`config.mk`:
```
export PLATFORM = ihp-sg13g2
export DESIGN_NAME = cmd_fetch
export DESIGN_NICKNAME = d
export VERILOG_FILES = /design/src/rtl/pea_pkg.sv /design/src/rtl/cmd_opc_decode.sv /design/src/rtl/cmd_fetch.sv
export SDC_FILE = /design/constraint.sdc
export NUM_CORES = 1
export LEC_CHECK = 0
export ABC_AREA = 1
export BUFFER_PORTS_ARGS = -buffer_cell sg13g2_buf_2
export CORE_ASPECT_RATIO = 1.2
export CORE_MARGIN = 20
export CORE_UTILIZATION = 46
export DETAILED_ROUTE_END_ITERATION = 8
export HOLD_SLACK_MARGIN = 0.02
export PLACE_DENSITY = 0.77
export SLEW_MARGIN = 30
export SYNTH_ARGS = -nofsm -noshare
export SYNTH_HDL_FRONTEND = slang
export SYNTH_SLANG_ARGS = --single-unit
```
`constraint.sdc`:
```
create_clock -name clk -period 1.1 [get_ports clk]
set_clock_uncertainty 0.05 [all_clocks]
set_input_delay 0.055 -clock clk [delete_from_list [all_inputs] [get_ports clk]]
set_output_delay 0.055 -clock clk [all_outputs]
set_load 0.02 [all_outputs]
```
`src/rtl/pea_pkg.sv`:
```
// Shared constants for the command fetch path and the execution FSM:
// opcodes, field widths, fetch state encoding and the address-width helper.
package pea_pkg;

   localparam int OPC_W = 3;

   localparam logic [OPC_W-1:0] OPC_STP = 3'b000;
   localparam logic [OPC_W-1:0] OPC_EVP = 3'b001;
   localparam logic [OPC_W-1:0] OPC_EVB = 3'b010;
   localparam logic [OPC_W-1:0] OPC_RST = 3'b011;

   typedef enum logic [2:0] {
      S_IDLE,
      S_FETCH,
      S_CAPT,
      S_EXT_WAIT,
      S_EXT_FETCH,
      S_EXT_CAPT,
      S_ISSUE,
      S_ILL
   } state_t;

   function automatic int log2(input int n);
      int r;
      r = 0;
      for (int i = 0; i < 31; i++)
         if ((1 << i) < n) r = i + 1;
      return r;
   endfunction

endpackage

```
`src/rtl/cmd_opc_decode.sv`:
```
// Opcode classifier shared by command fetch and the execution FSM.
// Codes with the top bit set are illegal.
module cmd_opc_decode
   import pea_pkg::*;
(
   input  logic [OPC_W-1:0] opcode,
   output logic             is_two_word,
   output logic             is_legal,
   output logic             is_rst
);

   always_comb begin
      is_two_word = 1'b0;
      is_legal    = 1'b0;
      is_rst      = 1'b0;
      case (opcode)
         OPC_STP: begin
            is_legal    = 1'b1;
            is_two_word = 1'b1;
         end
         OPC_EVP: is_legal = 1'b1;
         OPC_EVB: begin
            is_legal    = 1'b1;
            is_two_word = 1'b1;
         end
         OPC_RST: begin
            is_legal = 1'b1;
            is_rst   = 1'b1;
         end
         default: ;
      endcase
   end

endmodule

```
`src/rtl/cmd_fetch.sv`:
```
// Command fetch/decode stage: reads tokens from the Command RAM and issues
// 1/2-word instructions. CMD_FETCH_ILLEGAL_TRAP_EN makes illegal opcodes trap.
module cmd_fetch
   import pea_pkg::*;
#(
   parameter  int word_size   = 16,
   parameter  int buffer_size = 1024,
   localparam int AW          = log2(buffer_size),
   localparam int ARG_W       = word_size - OPC_W
) (
   input  logic                 clk,
   input  logic                 rst,
   input  logic [AW-1:0]        cmd_wr_addr,
   output logic                 ram_rd_en,
   output logic [AW-1:0]        ram_rd_addr,
   input  logic [word_size-1:0] ram_rd_data,
   output logic                 instr_valid,
   input  logic                 instr_ready,
   output logic [OPC_W-1:0]     instr_opcode,
   output logic [ARG_W-1:0]     instr_arg,
   output logic [word_size-1:0] instr_ext,
   output logic                 flush,
   output logic                 err
);

   state_t state;
   state_t state_nxt;

   logic [AW-1:0]    rd_ptr;
   logic             non_empty;
   logic             accept;
   logic [OPC_W-1:0] dec_opc;
   logic             dec_two;
   logic             dec_legal;
   logic             dec_rst;

   assign non_empty = (rd_ptr != cmd_wr_addr);
   assign accept    = (state == S_ISSUE) && instr_ready;

   // Classify the fresh RAM word in CAPT, the held opcode otherwise.
   assign dec_opc = (state == S_CAPT)
                  ? ram_rd_data[word_size-1 -: OPC_W]
                  : instr_opcode;

   cmd_opc_decode u_dec (
      .opcode      (dec_opc),
      .is_two_word (dec_two),
      .is_legal    (dec_legal),
      .is_rst      (dec_rst)
   );

   always_ff @(posedge clk or negedge rst) begin
      if (!rst) state <= S_IDLE;
      else      state <= state_nxt;
   end

   always_comb begin
      state_nxt = state;
      unique case (state)
         S_IDLE:      if (non_empty) state_nxt = S_FETCH;
         S_FETCH:     state_nxt = S_CAPT;
         S_CAPT: begin
            if (!dec_legal)   state_nxt = S_ILL;
            else if (dec_two) state_nxt = S_EXT_WAIT;
            else              state_nxt = S_ISSUE;
         end
         S_EXT_WAIT:  if (non_empty) state_nxt = S_EXT_FETCH;
         S_EXT_FETCH: state_nxt = S_EXT_CAPT;
         S_EXT_CAPT:  state_nxt = S_ISSUE;
         S_ISSUE:     if (instr_ready) state_nxt = S_IDLE;
`ifdef CMD_FETCH_ILLEGAL_TRAP_EN
         S_ILL:       state_nxt = S_ILL;
`else
         S_ILL:       state_nxt = S_IDLE;
`endif
      endcase
   end

   always_comb begin
      ram_rd_en   = (state == S_FETCH) || (state == S_EXT_FETCH);
      ram_rd_addr = rd_ptr;
      instr_valid = (state == S_ISSUE);
   end

   // Fields only move in the capture states, so they hold under backpressure.
   always_ff @(posedge clk or negedge rst) begin
      if (!rst) begin
         rd_ptr       <= '0;
         instr_opcode <= '0;
         instr_arg    <= '0;
         instr_ext    <= '0;
         flush        <= 1'b0;
      end else begin
         flush <= 1'b0;
         if (state == S_CAPT) begin
            instr_opcode <= ram_rd_data[word_size-1 -: OPC_W];
            instr_arg    <= ram_rd_data[ARG_W-1:0];
            instr_ext    <= '0;
            rd_ptr       <= rd_ptr + 1'b1;
         end
         if (state == S_EXT_CAPT) begin
            instr_ext <= ram_rd_data;
            rd_ptr    <= rd_ptr + 1'b1;
         end
         if (accept && dec_rst) begin
            flush  <= 1'b1;
            rd_ptr <= '0;
         end
      end
   end

`ifdef CMD_FETCH_ILLEGAL_TRAP_EN
   always_ff @(posedge clk or negedge rst) begin
      if (!rst)                err <= 1'b0;
      else if (state == S_ILL) err <= 1'b1;
   end
`else
   assign err = 1'b0;
`endif

endmodule

```
Word level (Yosys, flattened, before mapping). Cells that the tools add are included.

$add $sub $neg: 1. Reduce and logical (&&, ||, !) cells: 10. Equal/unequal tests: 14. Muxes and demuxes: 16.

Operators with widths (count): 16-bit 2-to-1 mux (2); 10-bit 2-to-1 mux (3); 3-bit case mux with 8 select lines (1); 3-bit 2-to-1 mux (6); 3-bit by 2-bit == test with 1-bit output (second input constant) (4); 3-bit == test (second input constant) (4); 10-bit by 1-bit adder with 10-bit output (second input constant) (1); 10-bit inequality test (1); 3-bit by 1-bit == test with 1-bit output (second input constant) (2); 3-bit zero test (2); 1-bit 2-to-1 mux (4); 2-bit inequality test (second input constant) (2); 4-bit OR reduction (1); 3-bit AND reduction (1); 3-bit nonzero test (1); 1-bit logical AND (2); 2-bit by 1-bit inequality test with 1-bit output (second input constant) (1); 2-bit nonzero test (1); 2-bit OR reduction (1); 1-bit logical OR (1).

Register bits after elaboration: 46.

Depth between registers and ports, before layout. Gate-level depths: netlist of run 1.

Depth after elaboration: 8. Gate-level depth with buffers: 10. Mapped depth without buffers: 10.

By module. From an unflattened synthesis of run 1, not the netlist that was laid out.

Cell total of the unflattened synthesis: 253. Area total of the unflattened synthesis: 3890.1 um^2.

By module, submodules not included: cmd_fetch (cells an instance 249, instances 1, sequential area each 2253.5 um^2, area an instance 3852.0 um^2); cmd_opc_decode (cells an instance 4, instances 1, sequential area each 0.0 um^2, area an instance 38.1 um^2).

Least setup slack after synthesis of run 1. No wires, ideal clock.

Path type: register to register. Start point: register state[0]. End point: register rd_ptr[7], in the netlist ram_rd_addr[7]. Data arrival time: 0.948 ns. Data required time: 0.926 ns. Path slack: -0.022 ns. Period minus slack after synthesis: 1.122 ns. Cell stages (with the launch flop): 9. Cells stage by stage: dfrbpq_1 inv_1 nand2_1 nor2_1 and3_1 nand3_1 buf_2 inv_1 nor3_1.

Elaborated cells between the ends (all ways): 11. Classes of those cells: 4 x eq/ne; 4 x mux; 3 x reduce/logical.

RTL lines: from (decl) (RTL line cmd_fetch.sv:26) `state_t state;`; from (signal assigned) (RTL line cmd_fetch.sv:54) `else state <= state_nxt;`; 3-bit == test *; named net instr_valid (RTL line cmd_fetch.sv:17) `output logic instr_valid,`; 1-bit logical AND * (RTL line cmd_fetch.sv:38) `assign accept = (state == S_ISSUE) && instr_ready;`; 1-bit logical AND * (RTL line cmd_fetch.sv:105) `if (accept && dec_rst) begin`; 3-bit nonzero test (no source line) or 10-bit 2-to-1 mux (tied branches); to (signal assigned) (RTL line cmd_fetch.sv:99) `rd_ptr <= rd_ptr + 1'b1;`; to (signal assigned) (RTL line cmd_fetch.sv:103) `rd_ptr <= rd_ptr + 1'b1;`; to (decl) (RTL line cmd_fetch.sv:29) `logic [AW-1:0] rd_ptr;`.

The timed path passes the listed nets; every way through them passes the cells marked *. A chain may end at the register's enable or synchronous reset.

Final worst setup path of run 1.
Start point: register state[1]. End point: register rd_ptr[8], in the netlist ram_rd_addr[8].

Longest elaborated chain between the ends: 6. Elaborated cells between the ends (all ways): 11. Classes of those cells: 4 x eq/ne; 4 x mux; 3 x reduce/logical.

Ends and longest elaborated chain: 3-bit by 2-bit == test with 1-bit output (RTL line cmd_fetch.sv:41, cmd_fetch.sv:95); 3-bit 2-to-1 mux; 3-bit by 2-bit == test with 1-bit output (RTL line cmd_opc_decode.sv:16) `case (opcode)`; 1-bit 2-to-1 mux (RTL line cmd_opc_decode.sv:16); 1-bit logical AND (RTL line cmd_fetch.sv:105); 3-bit nonzero test (no source line) or 10-bit 2-to-1 mux (tied branches).

Several ways; a longest one is shown, not always the timed one.

==> summary.txt, run 1 <==
Clock tree
  – Worst-skew pair later-pin latency: 0.22 ns
  – H-tree depth: 3
  – Clock slew at reported path FFs: 0.05 ns
  – CTS Root Cell: buf_4
  – CTS tree: done
  – CTS Buffer Depth: 2
  – Clk sink count: 46
  – CTS buffer count: 9

Timing
  – Max-fanout violation count: 0
  – Hold Violations, Final: 0
  – Slew HR: 91.6%
  – Fin crit share: 110%
  – Unrepaired setup endpoints after global routing: true
  – Final setup vio count: 5
  – Final min period: 1.21 ns
  – Slew Viols, Final: 0
  – Worst Tran Pin Value: 0.211 ns
  – Fmax: 0.827 GHz
  – Final setup margin: -0.109 ns

Logic synthesis
  – Sequential share of the synthesized area: 59.6%
  – Share of the synthesized area in the top cell type: 59.6%
  – Synthesized area per cell: 15.9 um^2
  – Synthesized Nets: 267
  – Yosys warns: 1
  – Top post-synthesis cells by area: dfrbpq_1 60%, nand2_1 11%, o21ai_1 9.1%
  – Synth Register Bits: 46
  – Post-synth cell types: 20
  – Synthesized area: 0.00378 mm^2
  – Synth Instances: 238
  – Yosys top cell by area: dfrbpq_1

Worst setup path
  – Worst R2R Setup Slack: -0.11 ns
  – Critical Path End Type: register
  – Critical R2R Launch: state[1]
  – Setup crit start: state[1]
  – WP buf/inv: 2
  – Crit-path most repeated cell: nand3_1
  – Worst path max stage delay: 0.21 ns
  – Crit path max-delay family: simple AND/OR/NAND/NOR gates
  – Slowest CP cell: dfrbpq_2
  – Critical path required time: 1.16 ns
  – Worst path cell trace: inv_2, nand3_1, nand2_2, nand3_1, nor3_2, buf_1, o21ai_1, nor2b_1
  – Worst setup SP type: register
  – Critical path arrival: 1.27 ns
  – Worst Path Max Fanout: 5
  – Setup CP Type: register to register

Finish
  – Seq. cell area: 0.00226 mm^2
  – Area of the multi-input gates: 0.00130 mm^2
  – Commonest non-fill, non-tap cell in the layout: buf_2
  – Share of cells above drive strength 1: 30.9%
  – Layout Area Growth over Synthesis: 40.2%
  – Post-layout nets: 406
  – Antenna cells: 0
  – Fillers: 392
  – Most frequent cells in the layout: 79 x buf_2, 55 x nand2_1, 41 x dfrbpq_1

Power and ir drop
  – PD cells: 1240 mW/mm^2
  – Max VDD drop: 11300 uV
  – Total power draw: 6.55 mW
  – Leak Pwr: 193 nW

GRT
  – Initial antenna violation count: 0
  – First-pass GRT wire length: 12.9 mm
  – Pin count of the biggest net entering global routing: 9
  – Vias in the first global route: 2032
  – GR Util All Layers: 6.82%
  – GRT overflow: 0

Die
  – Tapcells: 0
  – I/O pin count: 75
  – Full die area: 0.0171 mm^2
  – Core box area: 0.00780 mm^2
  – Initial Util: 48.5%
  – Die height: 139 um
  – Die W: 123 um
  – Placement Rows: 25

Detailed routing
  – Wire length per cell: 22.8 um
  – DR DRC count: 0
  – Via density: 5.24
  – Router iterations before antenna repair: 4
  – DRT antenna net count: 0
  – Vias: 2001
  – Initial drt markers: 133
  – Post-Route WL: 8.72 mm

Placement
  – Post-Place Setup Slack: -0.0479 ns
  – Hpwl dp: 6.58 mm
  – Final GP Congestion: 0.560
  – IO Port Bufs: 73

Hold path
  – Hold path startpoint: instr_ready
  – Hold Path Class: input port to register

Run
  – Max_cap viols: 0

Outcome
  – Status: finished, violations left
  – Failing checks: negative setup slack
## worst register-to-register path: cells and delay by family, from the launching register on
kind,cells,stage delay [ns]
flip-flops,1,0.21
AND/OR/NAND/NOR,5,0.62
AO/OA/AOI/OAI,1,0.06
buffers and inverters,2,0.16
## cell type report
| class | instances | area share (%) |
|---|---|---|
| flip-flops and latches | 46 | 42.7 |
| clock inverters | 2 | 0.205 |
| multi-input cells | 147 | 24.6 |
| repair buffers | 136 | 25.3 |
| clock buffers | 14 | 3.15 |
| tie cells | 1 | 0.137 |
| inverters | 36 | 3.97 |
## state kept, by name, indices dropped and copies added (netlist names)
signal        count
instr_ext        16
state             3
instr_arg        13
ram_rd_addr      10
instr_opcode      3
flush             1
## path summary, 6_finish.rpt
check,cells past startpoint,end
setup / recovery,8,ram_rd_addr[8]
hold / removal,3,state[2]
setup reg to reg,8,ram_rd_addr[8]
hold reg to reg,2,instr_ext[5]
max in group asynchronous,4,state[1]
min in group asynchronous,2,instr_arg[11]
## cells by family (layout without fill, tap and decap cells)
logic type | after synthesis | count (layout) | synth area share [%]
and+or+nand+nor | 96 | 96 | 20.3
AOI/OAI and AO/OA | 47 | 47 | 11.5
DFF | 46 | 46 | 59.6
buffers and inverters | 44 | 188 | 6.91
xor gates and xnor gates | 4 | 4 | 1.54
other | 1 | 1 | 0.192
## cells in the mapped netlist
cell type	instances
a21oi_1	5
a22oi_1	4
and3_1	3
buf_1	6
buf_2	2
dfrbpq_1	46
inv_1	34
inv_2	2
nand2_1	59
nand2_2	1
nand2b_1	4
nand3_1	9
nor2_1	10
nor2_2	1
nor2b_1	3
nor3_1	5
nor3_2	1
o21ai_1	38
tielo	1
xnor2_1	4
## through the flow
step | hold WS, ns | std cells | area (um^2) | util (%) | setup TNS, ns
after global routing | 0.0351 | 382 | 5300 | 68.0 | -1.05
after floorplan | 0.102 | 238 | 3790 | - | 0
after detailed placement | 0.199 | 344 | 4720 | 60.5 | -0.159
after CTS | 0.0268 | 379 | 5190 | 66.6 | -0.00946
after global placement | 0.196 | 344 | 4720 | 60.5 | 0
final | 0.0262 | 382 | 5300 | 68.0 | -0.385
## repair_timing
action / in CTS / in global routing
setup buffers: 2 / 4
pin swaps: 1 / 2
cloned: 0 / 0
endpoints found under the hold margin: 32 / 0
resized for setup: 3 / 24
hold buffers: 17 / 0
setup endpoints to repair: 10 / 37
## per-layer routing
layer   routed length, um  share of wire (%)  global-route usage, %
Metal5                 34               0.39                      0
Metal4                297                3.4                 0.0831
Metal3               3660                 42                   10.5
Metal2               4730                 54                   17.7
## where the power goes
part           switching [mW]  internal [mW]
logic                    1.39          0.971
clock network           0.373          0.357
registers               0.249           3.21
total                    2.01           4.54
Power figures use the tool's default switching activity.
==> inputs of run 2 (changes only) <==
CORE_ASPECT_RATIO = 0.8   (was 1.2)
CORE_UTILIZATION = 47   (was 46)
PLACE_DENSITY = 0.76   (was 0.77)
clock period = 1.35 ns   (was 1.1 ns; I/O delays follow)
==> run 2 against run 1 <==
Non-clock buffer count is 23 lower. Total power is 23% lower. Die area is 1.4% lower. Maximum frequency is 2.4% lower. Combinational power is 29% lower. Critical path depth stayed put. Worst hold slack better by 0.0051 ns. The flow now finishes without violations.
==> summary.txt, run 2 (same netlist as run 1, synthesis figures left out) <==
Die
  – Core box area: 0.00755 mm^2 (-3.3%)
  – Placement Rows: 20 (-20%)
  – Tapcells: 0 (unchanged)
  – Full die area: 0.0169 mm^2 (-1.4%)
  – Die W: 140 um (+14%)
  – Initial Util: 50.1% (+1.6 points)
  – I/O pin count: 75 (unchanged)
  – Die height: 120 um (-14%)

Hold path
  – Hold Path Class: input port to asynchronous set/reset pin

GRT
  – Initial antenna violation count: 0 (unchanged)
  – First-pass GRT wire length: 12.5 mm (-3.5%)
  – Pin count of the biggest net entering global routing: 9 (unchanged)
  – GRT overflow: 0 (unchanged)
  – Vias in the first global route: 2002 (-1.5%)
  – GR Util All Layers: 6.70% (-0.12 points)

Worst setup path
  – Critical R2R Launch: state[0]
  – Worst path max stage delay: 0.19 ns (-0.02 ns)
  – Worst path cell trace: buf_1, nand3_1, nand2_2, nand3_1, nor3_2, nand2_1, nand2_1, nor2b_1
  – Worst reg2reg path endpoint: ram_rd_addr[9]
  – Critical path arrival: 1.30 ns (+0.03 ns)
  – Worst r2r path cells: 8 (unchanged)
  – Critical path required time: 1.41 ns (+0.25 ns)
  – Setup CP Type: register to register
  – Crit path max-delay family: simple AND/OR/NAND/NOR gates
  – Worst Path Max Fanout: 6 (+1)
  – Critical Path End Type: register
  – WP buf/inv: 1 (-1)
  – Slowest CP cell: dfrbpq_1
  – Worst R2R Setup Slack: 0.11 ns (+0.22 ns)
  – Worst setup SP type: register

Finish
  – Largest register by flop count: instr_ext
  – Most frequent cells in the layout: 75 x buf_2, 59 x nand2_1, 46 x dfrbpq_1
  – Post-Layout Cell Count: 354 (-7.3%)
  – Fillers: 370 (-5.6%)
  – Antenna cells: 0 (unchanged)
  – Layout Area Growth over Synthesis: 31.7%
  – Post-layout nets: 383 (-5.7%)
  – Share of cells above drive strength 1: 25.4% (-5.5 points)
  – Commonest non-fill, non-tap cell in the layout: buf_2
  – Max reg flops: 16 (unchanged)

Detailed routing
  – Initial drt markers: 83 (-38%)
  – Post-Route WL: 8.13 mm (-6.8%)
  – DRT antenna net count: 0 (unchanged)
  – Wire length per cell: 23.0 um (+0.54%)
  – Router iterations before antenna repair: 4 (unchanged)
  – Vias: 1902 (-4.9%)
  – DR DRC count: 0 (unchanged)
  – Via density: 5.37 (+2.6%)

Clock tree
  – CTS buffer count: 9 (unchanged)
  – Clk sink count: 46 (unchanged)
  – CTS Root Cell: buf_4
  – CTS tree: done
  – CTS Buffer Depth: 2 (unchanged)
  – H-tree depth: 3 (unchanged)
  – Worst-skew pair later-pin latency: 0.23 ns (about the same)
  – Clock slew at reported path FFs: 0.04 ns (about the same)

Timing
  – Unrepaired setup endpoints after global routing: false
  – Hold Violations, Final: 0 (unchanged)
  – Slew Viols, Final: 0 (unchanged)
  – Final setup margin: 0.111 ns (+0.220 ns)
  – Final setup vio count: 0 (-5)
  – Final min period: 1.24 ns (+0.0301 ns)
  – Max-fanout violation count: 0 (unchanged)
  – Fin crit share: 91.8% (-18 points)
  – Fmax: 0.807 GHz (-2.4%)
  – Setup TNS: 0 ns (+0.385 ns)
  – Slew HR: 90.5% (-1.1 points)
  – Worst Tran Pin Value: 0.238 ns (+0.0269 ns)
  – Worst hold slack: 0.0313 ns (+0.00515 ns)

Power and ir drop
  – PD cells: 1010 mW/mm^2 (-18%)
  – Total power draw: 5.05 mW (-23%)
  – Leak Pwr: 197 nW (+1.9%)
  – Max VDD drop: 5570 uV (-51%)

Placement
  – Placed cell count: 324 (-5.8%)
  – Final GP Congestion: 0.508 (-9.4%)
  – IO Port Bufs: 73 (unchanged)
  – Hpwl dp: 6.40 mm (-2.7%)
  – Post-Place Setup Slack: 0.126 ns (+0.174 ns)

Run
  – Max_cap viols: 0 (unchanged)

Outcome
  – Status: completed
## run 2: through the flow
step	util, %	area (um^2)
floorplan	-	3780
global placement	60.1	4530
detailed placement	60.1	4530
CTS	65.6	4950
global route	66.0	4980
finish	66.0	4980
## run 2: report_power, final
part / switching [mW] / total, mW / internal (mW)
clock network: 0.282 / 0.531 / 0.249
logic: 1.01 / 1.67 / 0.657
registers: 0.249 / 2.85 / 2.61
## run 2: worst max-delay path by stage
stage | from | cells after the start | endpoint | slack, ns
floorplan | state[0] | 8 | ram_rd_addr[7] | 0.23
global placement | state[0] | 8 | ram_rd_addr[9] | 0.14
detailed placement | state[0] | 9 | ram_rd_addr[7] | 0.13
CTS | state[0] | 8 | ram_rd_addr[9] | 0.10
global route | state[0] | 9 | ram_rd_addr[7] | 0.009
finish | state[0] | 8 | ram_rd_addr[9] | 0.11
## run 2: per-layer routing
layer	wire length, um	global-route usage [%]	share of wire (%)	vias up
Metal1	-	-	-	1025
Metal2	4640	17.4	57	845
Metal4	121	0	1.5	0
Metal3	3370	10.4	41	32
Metal5	0	0	0	-
## run 2: what timing repair did
action                                  in CTS  in global routing
setup buffers                                0                  2
hold endpoints to repair                    31                  0
resized for setup                            0                  2
hold buffers                                17                  0
endpoints found under the setup margin       0                  6
## run 2: layout make-up
type / instances / area, um^2 / share of cell area (%)
Multi-Input combinational cell: 147 / 1260 / 25.3
Sequential cell: 46 / 2250 / 45.3
Tie cell: 1 / 7.26 / 0.146
Clock buffer: 9 / 131 / 2.62
Clock inverter: 2 / 10.9 / 0.219
Timing Repair Buffer: 113 / 1120 / 22.4
Inverter: 36 / 200 / 4.01
==> inputs of run 3 (changes only) <==
ABC_AREA = unset   (was 1)
CORE_MARGIN = 24   (was 20)
==> run 3 against run 2 <==
Worst setup slack gained 0.014 ns. Non-clock buffer count down 3. Sequential power about the same. Total power increased by 1.2%. Critical path depth down 2. Utilization decreased by 1.4 points. Register-to-register slack about the same. Critical endpoint is now state[1]. Worst hold slack improved by 0.016 ns. Clock power up 0.9%. Die area grew 13%. Critical path type unchanged.
==> summary.txt, run 3 <==
Outcome
  – Status: completed

Logic synthesis
  – Share of the synthesized area in the top cell type: 59.6% (about the same)
  – Post-synth cell types: 28 (+40%)
  – Top-count cell post-synth: dfrbpq_1
  – Synthesized area per cell: 20.8 um^2 (+31%)
  – Synth Register Bits: 46 (unchanged)
  – Top post-synthesis cells by area: dfrbpq_1 60%, mux2_1 8.2%, xor2_1 5.8%
  – Synth Instances: 182 (-24%)
  – Synth top cells by count: 46 x dfrbpq_1, 21 x inv_1, 18 x a22oi_1
  – Top_reg_cell synth: dfrbpq_1
  – Synthesized Nets: 211 (-21%)
  – Yosys warns: 1 (unchanged)
  – Yosys top cell by area: dfrbpq_1
  – Sequential share of the synthesized area: 59.6% (about the same)
  – Synthesized area: 0.00378 mm^2 (unchanged)

GRT
  – GRT overflow: 0 (unchanged)
  – First-pass GRT wire length: 12.1 mm (-3.2%)
  – Vias in the first global route: 1748 (-13%)
  – Initial antenna violation count: 0 (unchanged)
  – Pin count of the biggest net entering global routing: 9 (unchanged)
  – GR Util All Layers: 6.02% (-0.68 points)

Worst setup path
  – Setup crit start: state[1]
  – Critical Path End Type: register
  – Critical path required time: 1.42 ns (about the same)
  – Worst r2r path cells: 6 (-2)
  – Worst Path Max Fanout: 5 (-1)
  – Worst path cell trace: buf_1, xor2_1, nor4_1, nand3_1, o21ai_1, a21o_1
  – Worst setup path end: state[1]
  – Worst setup SP type: register
  – Slowest CP cell: dfrbpq_1
  – Setup CP Type: register to register
  – Critical R2R Launch: state[1]
  – Worst path max stage delay: 0.23 ns (+0.04 ns)
  – Crit path max-delay family: simple AND/OR/NAND/NOR gates
  – Worst R2R Setup Slack: 0.13 ns (about the same)
  – Worst path depth: 6 (-2)
  – Worst reg2reg path endpoint: state[1]
  – WP buf/inv: 1 (unchanged)
  – Critical path arrival: 1.29 ns (about the same)

Placement
  – Post-Place Setup Slack: 0.148 ns (+0.0218 ns)
  – Cell Area, Placed: 0.00445 mm^2 (-1.8%)
  – Hpwl dp: 6.25 mm (-2.5%)
  – Final GP Congestion: 0.540 (+6.3%)
  – IO Port Bufs: 73 (unchanged)
  – Placed cell count: 265 (-18%)

Finish
  – Max reg flops: 16 (unchanged)
  – Final core utilization: 64.6% (-1.4 points)
  – Share of cells above drive strength 1: 31.7% (+6.3 points)
  – Layout Area Growth over Synthesis: 28.9%
  – Most frequent cells in the layout: 79 x buf_2, 46 x dfrbpq_1, 23 x inv_1
  – Post-layout nets: 322 (-16%)
  – Commonest non-fill, non-tap cell in the layout: buf_2
  – Post-route cell area: 0.00487 mm^2 (-2.1%)
  – Post-Layout Cell Count: 293 (-17%)
  – Antenna cells: 0 (unchanged)
  – Largest register by flop count: instr_ext

Timing
  – Unrepaired setup endpoints after global routing: false
  – Fin crit share: 90.7% (-1.1 points)
  – Setup TNS: 0 ns (unchanged)
  – Worst hold slack: 0.0474 ns (+0.0161 ns)
  – Hold Violations, Final: 0 (unchanged)
  – Slew HR: 89.2% (-1.3 points)
  – Final setup vio count: 0 (unchanged)
  – Fmax: 0.817 GHz (+1.2%)
  – Worst Tran Pin Value: 0.270 ns (+0.0327 ns)
  – Final min period: 1.22 ns (-0.0143 ns)
  – Final setup margin: 0.125 ns (+0.0143 ns)
  – Slew Viols, Final: 0 (unchanged)
  – Max-fanout violation count: 0 (unchanged)

Clock tree
  – CTS Buffer Depth: 2 (unchanged)
  – CTS buffer count: 9 (unchanged)
  – Worst-skew pair later-pin latency: 0.23 ns (about the same)
  – H-tree depth: 3 (unchanged)
  – Clk sink count: 46 (unchanged)
  – CTS tree: done
  – Post-CTS Setup Bufs: 0 (unchanged)
  – Clock slew at reported path FFs: 0.05 ns (about the same)
  – CTS Root Cell: buf_4
  – Cts repair resizes: 0 (unchanged)

Power and ir drop
  – Total power draw: 5.11 mW (+1.2%)
  – Leak Pwr: 197 nW (+0.20%)
  – Max VDD drop: 9110 uV (+64%)
  – PD cells: 1050 mW/mm^2 (+3.4%)

Hold path
  – Hold Path Class: input port to register
  – Hold depth: 4

Detailed routing
  – Router iterations before antenna repair: 4 (unchanged)
  – Wire length on Metal2: 4.67 mm (+0.60%)
  – DRT antenna net count: 0 (unchanged)
  – DR DRC count: 0 (unchanged)
  – Post-Route WL: 7.96 mm (-2.1%)
  – Wire length per cell: 27.2 um (+18%)
  – Vias: 1597 (-16%)
  – DR WL Metal4: 37 um (-69%)
  – Metal3 wire length: 3.25 mm (-3.3%)
  – Initial drt markers: 90 (+8.4%)
  – Via density: 5.45 (+1.4%)

Die
  – Placement Rows: 20 (unchanged)
  – Full die area: 0.0190 mm^2 (+13%)
  – Core box area: 0.00755 mm^2 (unchanged)
  – Initial Util: 50.1% (unchanged)
  – Die height: 128 um (+6.7%)
  – I/O pin count: 75 (unchanged)
  – Tapcells: 0 (unchanged)
  – Die W: 148 um (+5.7%)

Run
  – Max_cap viols: 0 (unchanged)
==> run 3: cell types whose count changed after synthesis, sizes merged, moves of 4 or more <==
cell | before | now
a21oi | 5 | 0
a22oi | 4 | 18
inv | 36 | 21
mux2 | 0 | 17
nand2 | 60 | 4
nand3 | 9 | 3
nor4 | 0 | 4
o21ai | 38 | 5
xor2 | 0 | 15
==> run 3: layer usage <==
| metal | share of wire [%] | vias to the layer above | GRT usage (%) |
|---|---|---|---|
| Metal1 | - | 867 | - |
| Metal5 | 0 | - | 0 |
| Metal2 | 59 | 719 | 16.5 |
| Metal3 | 41 | 11 | 8.63 |
| Metal4 | 0.46 | 0 | 0 |
==> run 3: worst min path at each step <==
stage / startpoint / endpoint
final: instr_ready / state[2]
after global routing: instr_ready / state[2]
after global placement: ram_rd_data[4] / instr_arg[4]
after CTS: instr_ready / state[2]
after detailed placement: ram_rd_data[8] / instr_arg[8]
after floorplan: rst / flush
==> run 3: worst min-delay path: stages <==
cell and delay (ns):
buf_2 0.07, o21ai_1 0.06, a22oi_1 0.07, inv_1 0.03
==> run 3: cell families after synthesis <==
group           synth area share [%]
xor+xnor                        8.06
mux                             8.16
buf+inv                         6.86
compound gates                  6.70
flops                           59.6
simple gates                    10.4
other cells                    0.192
==> run 3: power breakdown <==
part | switching, mW | internal [mW] | total (mW)
Clock | 0.287 | 0.249 | 0.536
Combinational | 0.946 | 0.812 | 1.76
Sequential | 0.230 | 2.59 | 2.82
Total | 1.46 | 3.65 | 5.11
==> run 3: cell type report <==
| cell class | instances | area, um^2 |
|---|---|---|
| fillers | 389 | 2670 |
| flip-flops and latches | 46 | 2250 |
| multi-input cells | 104 | 1260 |
| repair buffers | 110 | 1100 |
| clock buffers | 9 | 131 |
| inverters | 21 | 114 |
| clock inverters | 2 | 10.9 |
| tie cells | 1 | 7.26 |
==> run 3: timing repair <==
action / CTS / global route
endpoints found under the hold margin: 35 / 0
setup endpoints to repair: 0 / 0
hold buffers: 17 / 0
